$ cat src/rtl/uart_frame_bridge.sv
// uart_frame_bridge: UART byte stream to frame queue, plus result word back to UART bytes; FRAME_TIMEOUT_EN adds an inter-byte idle timeout
module uart_frame_bridge #(
  parameter int DBITS = 8,
  parameter int FRAME_BYTES = 8,
  parameter int DEPTH = 4,
  parameter int TIMEOUT_CYCLES = 1000000
) (
  input  logic                         clk,
  input  logic                         reset,
  input  logic                         rx_valid,
  input  logic [DBITS-1:0]             rx_byte,
  output logic                         out_valid,
  output logic [FRAME_BYTES*DBITS-1:0] out_data,
  input  logic                         out_ready,
  input  logic                         res_valid,
  input  logic [FRAME_BYTES*DBITS-1:0] res_value,
  input  logic                         output_en,
  output logic                         tx_valid,
  output logic [DBITS-1:0]             tx_byte,
  input  logic                         tx_ready,
  output logic                         tx_busy,
  output logic                         partial,
  output logic [7:0]                   frames_dropped
);
  localparam int W = FRAME_BYTES * DBITS;
  localparam int BW = FRAME_BYTES > 1 ? $clog2(FRAME_BYTES) : 1;
  localparam int AW = $clog2(DEPTH);
  localparam logic [BW-1:0] LAST = BW'(FRAME_BYTES - 1);
  typedef enum logic {IDLE, SEND} state_t;
  logic [BW-1:0] cnt;
  logic [W-1:0] asm_q;
  logic [W-1:0] frame;
  logic push, pop, full, wr_en, drop, tmo;
  logic [W-1:0] mem [DEPTH];
  logic [AW-1:0] rd, wr;
  logic [AW:0] fill;
  state_t state, state_n;
  logic [W-1:0] sh;
  logic [BW-1:0] idx;
  logic en_q, start, adv;
  assign frame = {asm_q[W-DBITS-1:0], rx_byte};
  assign push = rx_valid && cnt == LAST;
  assign partial = cnt != '0;
`ifdef FRAME_TIMEOUT_EN
  localparam int TW = $clog2(TIMEOUT_CYCLES + 1);
  logic [TW-1:0] idle;
  assign tmo = partial && !rx_valid && idle == TW'(TIMEOUT_CYCLES - 1);
  // idle counter runs only while a partial frame waits for its next byte
  always_ff @(posedge clk or posedge reset)
    if (reset) idle <= '0;
    else if (rx_valid || !partial || tmo) idle <= '0;
    else idle <= idle + 1'b1;
`else
  assign tmo = 1'b0;
`endif
  // shift bytes in MSB-first; byte count wraps on the last byte of a frame
  always_ff @(posedge clk or posedge reset)
    if (reset) begin
      cnt <= '0;
      asm_q <= '0;
    end else if (rx_valid) begin
      asm_q <= frame;
      cnt <= push ? '0 : cnt + 1'b1;
    end else if (tmo) cnt <= '0;
  assign full = fill == (AW+1)'(DEPTH);
  assign out_valid = fill != '0;
  assign out_data = mem[rd];
  assign pop = out_valid && out_ready;
  assign wr_en = push && (!full || pop);
  assign drop = push && full && !pop;
  // frame FIFO; a full queue still accepts a push when the head leaves the same cycle
  always_ff @(posedge clk or posedge reset)
    if (reset) begin
      for (int i = 0; i < DEPTH; i++) mem[i] <= '0;
      rd <= '0;
      wr <= '0;
      fill <= '0;
      frames_dropped <= '0;
    end else begin
      if (wr_en) begin
        mem[wr] <= frame;
        wr <= wr + 1'b1;
      end
      if (pop) rd <= rd + 1'b1;
      fill <= fill + {{AW{1'b0}}, wr_en} - {{AW{1'b0}}, pop};
      if (drop && frames_dropped != 8'hFF) frames_dropped <= frames_dropped + 1'b1;
    end
  // next state: a send starts on an output_en rising edge with a valid result
  always_comb begin
    start = 1'b0;
    adv = 1'b0;
    state_n = state;
    start = state == IDLE && output_en && !en_q && res_valid;
    adv = state == SEND && tx_ready;
    state_n = start ? SEND : (adv && idx == LAST) ? IDLE : state;
  end
  // TX state register
  always_ff @(posedge clk or posedge reset)
    if (reset) state <= IDLE;
    else state <= state_n;
  // result shift register drains MSB-first, one byte per handshake
  always_ff @(posedge clk or posedge reset)
    if (reset) begin
      en_q <= 1'b0;
      sh <= '0;
      idx <= '0;
    end else begin
      en_q <= output_en;
      if (start) begin
        sh <= res_value;
        idx <= '0;
      end else if (adv) begin
        sh <= {sh[W-DBITS-1:0], {DBITS{1'b0}}};
        idx <= idx + 1'b1;
      end
    end
  assign tx_valid = state == SEND;
  assign tx_busy = state == SEND;
  assign tx_byte = sh[W-1 -: DBITS];
endmodule

$ cat config.mk
export PLATFORM = asap7
export DESIGN_NAME = uart_frame_bridge
export DESIGN_NICKNAME = d
export VERILOG_FILES = /design/src/rtl/uart_frame_bridge.sv
export SDC_FILE = /design/constraint.sdc
export NUM_CORES = 1
export LEC_CHECK = 0
export ABC_AREA = 1
export BUFFER_PORTS_ARGS = -buffer_cell BUFx2_ASAP7_75t_R
export CAP_MARGIN = 20
export CORE_UTILIZATION = 45
export CORNER = BC
export CTS_CLUSTER_SIZE = 20
export DETAILED_ROUTE_END_ITERATION = 16
export HOLD_SLACK_MARGIN = 6.0
export PLACE_DENSITY = 0.75
export SETUP_SLACK_MARGIN = 2.0
export SLEW_MARGIN = 20
export SYNTH_ARGS = -nofsm -noshare
export SYNTH_HDL_FRONTEND = slang
export SYNTH_SLANG_ARGS = --single-unit
$ cat constraint.sdc
# times in ps, capacitances in fF
create_clock -name clk -period 866 [get_ports clk]
set_clock_uncertainty 15 [all_clocks]
set_input_delay 43.3 -clock clk [delete_from_list [all_inputs] [get_ports clk]]
set_output_delay 43.3 -clock clk [all_outputs]
set_load 0.5 [all_outputs]
-- Word-level counts from Yosys, hierarchy flattened
Cells that the tools add are included.
- flip-flop bits (word level): 399
- input port bits: 79
- output and inout port bits: 84
- word-level logic and storage cells: 65
- add/subtract/negate cells: 7
- order comparisons: 3
- equality and inequality tests: 4
- multiplexer cells: 14
- bitwise gates (word level): 3
- reductions and logical operators: 20
- operator list (kind ; count):
    two-way mux 64 bit ; 5
    bitwise mux 256 bit ; 1
    binary-select mux 64 bit (select 2 bit) ; 1
    demux 64 bit (select 2 bit) ; 1
    logical AND 1 bit ; 12
    two-way mux 3 bit ; 4
    == test 3 bit (second input constant) ; 3
    adder 8 x 1 -> 8 bit (second input constant) ; 1
    inequality test 8 bit (second input constant) ; 1
    adder 3 x 1 -> 3 bit (second input constant) ; 2
    greater-or-equal comparator 3 bit (second input constant) ; 2
    inverter 2 -> 3 bit ; 2
    nonzero test 3 bit ; 2
    adder 2 x 1 -> 2 bit (second input constant) ; 2
    nonzero test 2 bit ; 2
    adder 3 x 1 -> 3 bit ; 1
    zero test 1 bit ; 3
    less-than comparator 3 x 1 -> 1 bit (second input constant) ; 1
    subtractor 3 x 1 -> 3 bit ; 1
    two-way mux 1 bit ; 2
    logical OR 1 bit ; 1
    inverter 1 bit ; 1

-- Longest topological paths before layout
Gate-level depths: netlist of run 1.
- depth in word-level cells: 6
- gate-level depth with buffers: 9
- depth with buffers taken out: 8

-- Worst setup path before layout of run 1
Ideal clock, no wire load.
- path kind: register to register
- start: reg fill[1]
- end: reg mem[136] (netlist name)
- library setup time: 15.3 ps
- data arrival time: 184.6 ps
- required time: 835.7 ps
- slack: 651.1 ps
- stages on the path, launching flop included: 10
- buffers on the path: 2
- period minus slack after synthesis: 214.9 ps
- path through: DFFASRHQNx1 -> NAND2x2 -> NOR3x2 -> NOR2x2 -> NAND2x2 -> NOR2x2 -> BUFx12f -> BUFx12f -> NAND2x1 -> OAI21x1
- longest elaborated chain between the ends: 4
- ends and longest elaborated chain (what ; line ; source):
    from (decl) ; 36 ; logic [AW:0] fill;
    from (signal assigned) ; 85 ; fill <= fill + {{AW{1'b0}}, wr_en} - {{AW{1'b0}}, pop};
    == test 3 bit / nonzero test 3 bit (equally long branches) ; 65, 66 ;
    zero test 1 bit / logical AND 1 bit (equally long branches) ; 69, 68 ;
    logical OR 1 bit (*) ; 69 ; assign wr_en = push && (!full || pop);
    logical AND 1 bit (*) ; 69 ;
    to (signal, indexed assignment) ; 81 ; mem[wr] <= frame;
    to (decl) ; 34 ; logic [W-1:0] mem [DEPTH];
Every way passes the cells marked *; elsewhere a longest branch is shown, timed or not.
A chain may end at the register's enable or synchronous reset.

-- Worst setup path after layout of run 1
- start: reg rd[0]
- end: out out_data[15]
- longest elaborated chain between the ends: 4
- ends and longest elaborated chain (what ; line ; source):
    from (decl) ; 35 ; logic [AW-1:0] rd, wr;
    from (signal assigned) ; 84 ; if (pop) rd <= rd + 1'b1;
    inverter 2 -> 3 bit (not written as such) ; 67 ; assign out_data = mem[rd];
    binary-select mux 64 bit (select 2 bit) ; 67 ;
    two-way mux 64 bit (not written as such) (2 in a row) ; 67 ;
    to (decl) ; 13 ; output logic [FRAME_BYTES*DBITS-1:0] out_data,
Every way passes these cells. The select of a mux whose other input is x is not followed.

==> impl_metrics.yaml, run 1 <==
layout:
  drive_gt1_share_pct: 20.9
  nFillCells: 2981
  fin_cells: 2840
  multiInputGateArea_um2: 117
  final_nets: 2686
  area_growth_pct: 17.0
  seqCellArea_um2: 151
  diodes: 0
  fin_util_pct: 53.5
critical_path:
  r2r_start: "tx_busy"
  startpoint: "rd[0]"
  critPathLaunchType: "flop"
  worstSetupPathType: "reg2out"
  end_kind: "output port"
  reg2reg_slack_ps: 438
  worstPathArrival_ps: 392
  worstPathRequired_ps: 808
  path_common_cell: "AO21x1"
  rr_worst_depth: 6
  worstPathCellList: "BUFx3 > INVx2 > AO21x1 > AO21x1 > NAND2x1 > BUFx2"
  critPathSlowestCell: "INVx2"
  crit_end: "out_data[15]"
  cp_max_fo: 66
  r2r_end: "sh[53]"
  slowest_delay_ps: 112
timing:
  rsz0062_at_grt: "false"
  maxSlewHeadroom_pct: 13.0
  hold_violations: 0
  period_needed_ps: 451
  fin_tns_setup_ps: 0
  slew_violations: 0
  setup_viol: 0
  min_period_over_period_pct: 52.0
  tightest_slew_ps: 278
  hold_ws_ps: 8.64
  fmax_mhz: 2220
power:
  ir_drop_mv: 3.05
  leakage_nw: 152
  p_per_area_mw_per_mm2: 9140
floorplanning:
  die_h_um: 27.4
  core_area_um2: 637
  fp.dieArea_um2: 753
  start_util_pct: 45.7
  ios: 163
  die_w_um: 27.4
  num_rows: 93
yosys:
  avgSynthCellArea_um2: 0.156
  ys_seq_area_share_pct: 51.9
  syn-cell-area_um2: 291
  syn_inst: 1869
  ys.flop_type: "DFFASRHQNx1"
  yosys.cell_types.count: 31
  synth_seq_cells: 399
  ys_warn_count: 1
  synthArstFlopShare_pct: 100
grt:
  grt_overflow: 0
  grt_max_degree: 135
  grt_pass1_wl_um: 9720
  grt_pass1_vias: 18600
  grt.total_usage_pct: 9.66
placement:
  hpwl_um: 3620
  place_congestion: 0.544
  port-buffer-count: 162
  dp_cells: 2532
drt:
  wl_per_cell_um: 2.16
  drc: 0
  firstDrtPassIters: 4
  vias: 20100
  drt_wl_total_um: 6130
  first_iter_violations: 552
  final_antenna_net_count: 0
  vias_per_cell: 7.09
clock_tree:
  ctsHoldBuffers: 279
  ctsLongestPathBuffers: 3
  clock-sinks: 399
  clock_latency_ps: 75
  h-tree-depth: 1
  ctsResizeCount: 0
  postCtsSetupRepairBufs: 0
  clock-root-buffer: "BUFx8"
  clkTransAtPathRegs_ps: 13
  cts_tree: "built"
  numCtsBuffers: 23
outcome:
  run_status: "completed"
min_path:
  hold_class: "in2async"
run:
  drv_cap: 0
==> critical path: cells and delay by family, from the launching register on <==
kind	cells	cell delay (ps)
buffers and inverters	3	177
AO/OA/AOI/OAI	2	55
flip-flops	1	39
AND/OR/NAND/NOR	1	9
==> cell type report <==
| type | instances | area share [%] |
|---|---|---|
| repair buffers | 460 | 10.3 |
| clock inverters | 1 | 0.128 |
| tie cells | 399 | 5.12 |
| well taps | 233 | 1.99 |
| multi-input cells | 1187 | 34.2 |
| inverters | 137 | 1.80 |
| flip-flops and latches | 399 | 44.4 |
| clock buffers | 24 | 2.06 |
==> where the power goes <==
group	total, mW	switching [mW]	internal, mW
registers	1.33	0.231	1.10
logic	1.32	0.640	0.675
clock network	0.470	0.237	0.233
==> registers in the layout (all words and copies together) (netlist names) <==
register / flops
asm_q: 56
cnt: 3
en_q: 1
fill: 3
frames_dropped: 8
idx: 3
mem: 256
rd: 2
sh: 64
tx_busy: 1
wr: 2
==> metal layers <==
layer  wire length, um  global-route usage, %
M2                2060                   22.7
M3                3160                   20.5
M4                 682                   1.71
M5                 221                   2.31
M6                   0                      0
M7                   0                      0
==> Yosys cell counts (4+ instances only) <==
library cell,instances,area (um2)
AO221x1,32,4.67
AND2x2,5,0.437
BUFx12f,28,7.35
OA21x2,25,2.55
BUFx3,4,0.350
BUFx2,86,6.27
BUFx6f,10,1.46
INVx1,135,5.90
NOR2x2,7,1.02
AND3x1,37,3.24
XOR2x2,9,1.44
NAND2x1,347,30.4
AO21x1,349,30.5
AO22x1,8,1.05
DFFASRHQNx1,399,151
OAI21x1,270,31.5
BUFx4f,17,1.98
NOR2x1,81,7.09
==> cells by family after synthesis <==
group	after synthesis	synth area share (%)
DFF	399	51.9
AOI/OAI and AO/OA	688	24.3
buffers and inverters	282	8.06
other	1	0.0150
and+or+nand+nor	487	15.0
xor gates and xnor gates	12	0.661
==> cell usage in the layout (no fill, tap or decap), types with 8 or more instances in the layout <==
master,count
BUFx2,441
DFFASRHQNx1,399
TIEHIx1,399
AO21x1,349
NAND2x1,347
OAI21x1,270
INVx1,132
NOR2x1,81
AND3x1,37
AO221x1,32
OA21x2,25
BUFx16f,24
XOR2x2,9
BUFx3,9
AO22x1,8
==> stage by stage <==
step / setup WS (ps) / instance area [um2] / power, mW
global route: 400 / 341 / 3.22
CTS: 411 / 339 / 3.11
global placement: 466 / 312 / 2.56
finish: 415 / 341 / 3.12
floorplan: 42.0 / 309 / 2.35
detailed placement: 463 / 312 / 2.59
==> worst min-delay path by stage <==
stage	from	endpoint	depth (start not counted)
after floorplan	output_en	en_q	0
after global placement	mem[132]	mem[132]	1
after detailed placement	mem[198]	mem[198]	1
after CTS	rx_byte[4]	mem[132]	6
after global routing	res_value[1]	sh[1]	6
final	reset	mem[67]	5
Note: power is estimated with default switching activity, not from simulation.
==> inputs of run 2 (changes only) <==
- clock period: 866 -> 465 ps (I/O delays scaled with it)
==> run 2 against run 1 <==
- hold slack got worse by 1.8 ps
- routed wire length rose by 14%
- setup slack got worse by 290 ps
- design area rose by 3.6%
- clock power rose by 88%
- die area did not move
- sequential share of layout area fell by 1.5 points
- flip-flop and latch count did not move
==> impl_metrics.yaml, run 2 (synthesis results as in run 1) <==
placement:
  place_congestion: 0.546
  port-buffer-count: 162
  hpwl_um: 3770
power:
  leakage_nw: 161
  p_int_mw: 3.79
  p_per_area_mw_per_mm2: 16800
  p_sw_mw: 2.13
  ir_drop_mv: 5.76
  clkPwrFrac_pct: 14.9
  fin_total_pwr_mw: 5.92
  p_sw_share_pct: 35.9
  seq_power_share_pct: 42.0
  power_frac_comb_pct: 43.1
floorplanning:
  die_w_um: 27.4
  num_rows: 93
  core_area_um2: 637
  fp.dieArea_um2: 753
  ios: 163
  die_h_um: 27.4
  start_util_pct: 45.7
timing:
  slew_violations: 0
  fin_tns_setup_ps: 0
  hold_violations: 0
  period_needed_ps: 343
  tightest_slew_ps: 234
  rsz0062_at_grt: "false"
  maxSlewHeadroom_pct: 26.8
  min_period_over_period_pct: 73.8
  fmax_mhz: 2910
  setup_viol: 0
run:
  drv_cap: 0
clock_tree:
  numCtsBuffers: 23
  clock_latency_ps: 77
  cts_tree: "built"
  h-tree-depth: 1
  clock-root-buffer: "BUFx8"
  postCtsSetupRepairBufs: 0
  clkTransAtPathRegs_ps: 17
  clock-sinks: 399
  ctsHoldBuffers: 432
  ctsLongestPathBuffers: 3
  ctsResizeCount: 0
layout:
  final_cell_mix: "595 x BUFx2, 399 x DFFASRHQNx1, 399 x TIEHIx1"
  drive_gt1_share_pct: 25.7
  area_growth_pct: 21.2
  layout_commonest_cell: "BUFx2"
  largest_reg_flops: 256
  largest_register: "mem"
  seqCellArea_um2: 151
  diodes: 0
  final_nets: 2854
  multiInputGateArea_um2: 117
  nFillCells: 2970
  top_regs: "mem (256), sh (64), asm_q (56)"
critical_path:
  worstSetupPathType: "reg2out"
  worstPathArrival_ps: 305
  end_kind: "output port"
  rr_worst_depth: 7
  critPathLaunchType: "flop"
  reg2reg_slack_ps: 140
  r2r_end: "sh[33]"
  worstPathRequired_ps: 427
  cp_max_fo: 58
  r2r_start: "tx_busy"
drt:
  route.m3.wl_um: 3610
  vias_per_cell: 7.15
  wl_m4_um: 737
  final_antenna_net_count: 0
  drc: 0
  wl_per_cell_um: 2.31
  drt_wl_total_um: 6960
  vias: 21500
  firstDrtPassIters: 6
  first_iter_violations: 566
  m2_length_um: 2230
grt:
  grt.total_usage_pct: 10.9
  grt_pass1_vias: 20000
  grt_max_degree: 129
  grt_overflow: 0
  grt_pass1_wl_um: 10800
min_path:
  hold_class: "in2reg"
  holdPathEnd: "rd[1]"
  hp-start: "out_ready"
  hold_depth: 6
outcome:
  run_status: "completed"
==> run 2: cell types whose count changed in the layout (fill, tap and decap cells not counted) <==
cell	delta
BUFx16f	-3
BUFx2	+154
BUFx3	+8
BUFx6f	+9
INVx3	-1
INVx6	+1
==> run 2: final cells by class <==
class / count / area share (%)
clock buffers: 24 / 1.99
clock inverters: 1 / 0.124
inverters: 137 / 1.75
multi-input cells: 1187 / 33.0
flip-flops and latches: 399 / 42.8
well taps: 233 / 1.92
tie cells: 399 / 4.94
repair buffers: 628 / 13.4
==> run 2: worst max path at each step <==
stage | slack [ps] | cells after the start | to | startpoint
6_report | 122 | 6 | out_data[17] | rd[1]
5_1_grt | 118 | 5 | out_data[22] | rd[0]
4_1_cts | 132 | 5 | out_data[41] | rd[0]
3_5_place_dp | 145 | 8 | mem[166] | rx_valid
3_3_place_gp | 153 | 8 | mem[170] | rx_valid
2_1_floorplan | 47 | 1 | asm_q[0] | reset
==> run 2: power by group through the flow <==
stage,clock network [mW],logic (mW),registers (mW)
global placement,0,2.29,2.50
detailed placement,0,2.32,2.51
finish,0.883,2.55,2.49
CTS,0.884,2.52,2.48
floorplan,0,1.88,2.47
global route,0.919,2.68,2.52
==> run 2: critical path, stage by stage, from the launching register on <==
cell and delay, ps:
DFFASRHQNx1 51, INVx3 29, BUFx6f 39, AO21x1 30, AO21x1 18, NAND2x1 9, BUFx2 14
==> run 2: layer usage <==
metal  GRT usage, %  part of all wire [%]  vias up
M1                -                     -     7538
M2             24.8                    32    12000
M3             23.2                    52     1697
M4             1.80                    11      300
M5             3.62                   5.2        8
M6          0.00817                     0        8
M7            0.280                  0.29        -
==> run 2: stage by stage <==
stage	setup slack [ps]	hold slack, ps	util [%]	cell area [um2]	cells
after global routing	118	7.63	55.4	353	3008
final	122	6.82	55.4	353	3008
after detailed placement	145	11.5	49.2	314	2549
after floorplan	47.0	-1.72	-	309	2267
after CTS	132	6.02	55.3	353	3006
after global placement	153	11.6	49.2	314	2549
==> inputs of run 3 (changes only) <==
- PLACE_DENSITY: 0.75 -> 0.78
- clock period: 465 -> 280 ps (I/O delays scaled with it)
==> run 3 against run 2 <==
- the run now ends with negative setup slack unresolved
- global-route usage grew 0.53 points
- clock power is 62% higher
- hold slack improved by 2.8 ps
- design area rose by 2.6%
- die area unchanged
- power up 68%
- sequential share of layout area is 1.1 points lower
- first-iteration DRC count fell by 1.8%
- non-clock buffer count up 85
==> impl_metrics.yaml, run 3 (synthesis results as in run 1) <==
clock_tree:
  clkTransAtPathRegs_ps: 15
  clock-root-buffer: "BUFx8"
  clock-sinks: 399
  ctsLongestPathBuffers: 3
  h-tree-depth: 1
  numCtsBuffers: 23
  clock_latency_ps: 72
  cts_tree: "built"
layout:
  diodes: 0
  final_nets: 2939
  largest_register: "mem"
  area_growth_pct: 24.3
  drive_gt1_share_pct: 28.0
  top_regs: "mem (256), sh (64), asm_q (56)"
  nFillCells: 2809
  layout_commonest_cell: "BUFx2"
  seqCellArea_um2: 151
  multiInputGateArea_um2: 117
  largest_reg_flops: 256
  final_cell_mix: "637 x BUFx2, 399 x DFFASRHQNx1, 399 x TIEHIx1"
drt:
  wl_per_cell_um: 2.38
  wl_m4_um: 874
  final_antenna_net_count: 0
  routed.top_layer: "M7"
  route.m3.wl_um: 3860
  m2_length_um: 2150
  firstDrtPassIters: 5
  vias_per_cell: 7.17
  drt_wl_total_um: 7350
  drc: 0
  vias: 22200
  first_iter_violations: 556
grt:
  grt_pass1_wl_um: 11300
  grt_pass1_vias: 20600
  grt_max_degree: 112
  grt.total_usage_pct: 11.5
  grt_overflow: 0
placement:
  place_congestion: 0.555
  port-buffer-count: 162
  hpwl_um: 3950
critical_path:
  path_delay_family: "simple AND/OR/NAND/NOR gates"
  worstSetupPathType: "reg2reg"
  end_kind: "flop"
  path_common_cell: "NOR2x2"
  cp_max_fo: 54
  slowest_delay_ps: 52
  worstPathArrival_ps: 345
  worstPathCellList: "NOR2x2 > NAND3x2 > NOR2x2 > BUFx3 > NAND2x2 > NOR2x2 > BUFx24 > NAND2x1 > OAI21x1"
  worstPathRequired_ps: 325
  critPathSlowestCell: "DFFASRHQNx1"
  critPathLaunchType: "flop"
  path_buf_inv: 2
floorplanning:
  start_util_pct: 45.7
  core_area_um2: 637
  die_w_um: 27.4
  die_h_um: 27.4
  num_rows: 93
  ios: 163
  fp.dieArea_um2: 753
timing:
  hold_violations: 0
  hold_ws_ps: 9.65
  tightest_slew_ps: 183
  period_needed_ps: 301
  fmax_mhz: 3330
  setup_ws_ps: -20.6
  slew_violations: 0
  min_period_over_period_pct: 107
  setup_viol: 13
  maxSlewHeadroom_pct: 42.8
power:
  p_per_area_mw_per_mm2: 27500
  ir_drop_mv: 9.59
  leakage_nw: 169
  fin_total_pwr_mw: 9.94
outcome:
  run_status: "finished, violations left"
  violations: "negative setup slack"
min_path:
  hold_class: "in2reg"
run:
  drv_cap: 0
==> run 3: worst paths after layout <==
check | depth (start not counted) | slack [ps] | to | start
worst max-delay path | 9 | -21 | mem[90] | cnt[0]
worst min-delay path | 8 | 10 | mem[134] | rx_byte[6]
worst max register to register | 9 | -21 | mem[90] | cnt[0]
worst min register to register | 1 | 22 | mem[191] | mem[191]
max in group asynchronous | 10 | 85 | mem[120] | reset
min in group asynchronous | 8 | 15 | mem[2] | reset
==> run 3: area by class of cell <==
class / instances / area share [%]
repair buffers: 713 / 15.6
clock buffers: 24 / 1.94
tie cells: 399 / 4.82
multi-input cells: 1187 / 32.2
flip-flops and latches: 399 / 41.8
well taps: 233 / 1.88
inverters: 137 / 1.73
==> run 3: tightest hold or removal path, delay by kind of cell <==
kind	cells	cell delay [ps]
compound gates	1	6
buf+inv	6	76
simple gates	1	12
==> run 3: layer usage <==
metal  global-route usage [%]  vias to the layer above
M1                          -                     7707
M2                       24.3                    12100
M3                       25.1                     2005
M4                       2.10                      361
M5                       4.38                        8
M6                    0.00817                        6
M7                      0.228                        -
==> run 3: power by group <==
| part | leakage (nW) | switching (mW) | total, mW | internal, mW |
|---|---|---|---|---|
| registers | 46.1 | 0.736 | 4.14 | 3.40 |
| clock network | 7.02 | 0.718 | 1.43 | 0.708 |
| logic | 116 | 2.15 | 4.38 | 2.24 |
| total | 169 | 3.60 | 9.94 | 6.34 |
==> run 3: per-stage QoR <==
| stage | utilization, % | area, um2 | setup WS [ps] | TNS, ps | cells |
|---|---|---|---|---|---|
| 2_1_floorplan | - | 309 | 64.9 | 0 | 2267 |
| 3_3_place_gp | 49.8 | 318 | 39.7 | 0 | 2573 |
| 3_5_place_dp | 49.8 | 318 | 32.8 | 0 | 2573 |
| 5_1_grt | 56.8 | 362 | -30.9 | -363 | 3092 |
| 6_report | 56.8 | 362 | -20.6 | -212 | 3092 |
| 4_1_cts | 56.5 | 360 | 1.20 | 0 | 3079 |
==> run 3: what timing repair did <==
| action | 4_1_cts | 5_1_grt |
|---|---|---|
| hold buffers | 475 | 0 |
| endpoints found under the setup margin | 64 | 77 |
| setup buffers | 6 | 11 |
| hold endpoints to repair | 499 | 0 |
| gates cloned | 1 | 1 |
| pin swaps | 0 | 8 |
| gates resized for setup | 8 | 13 |
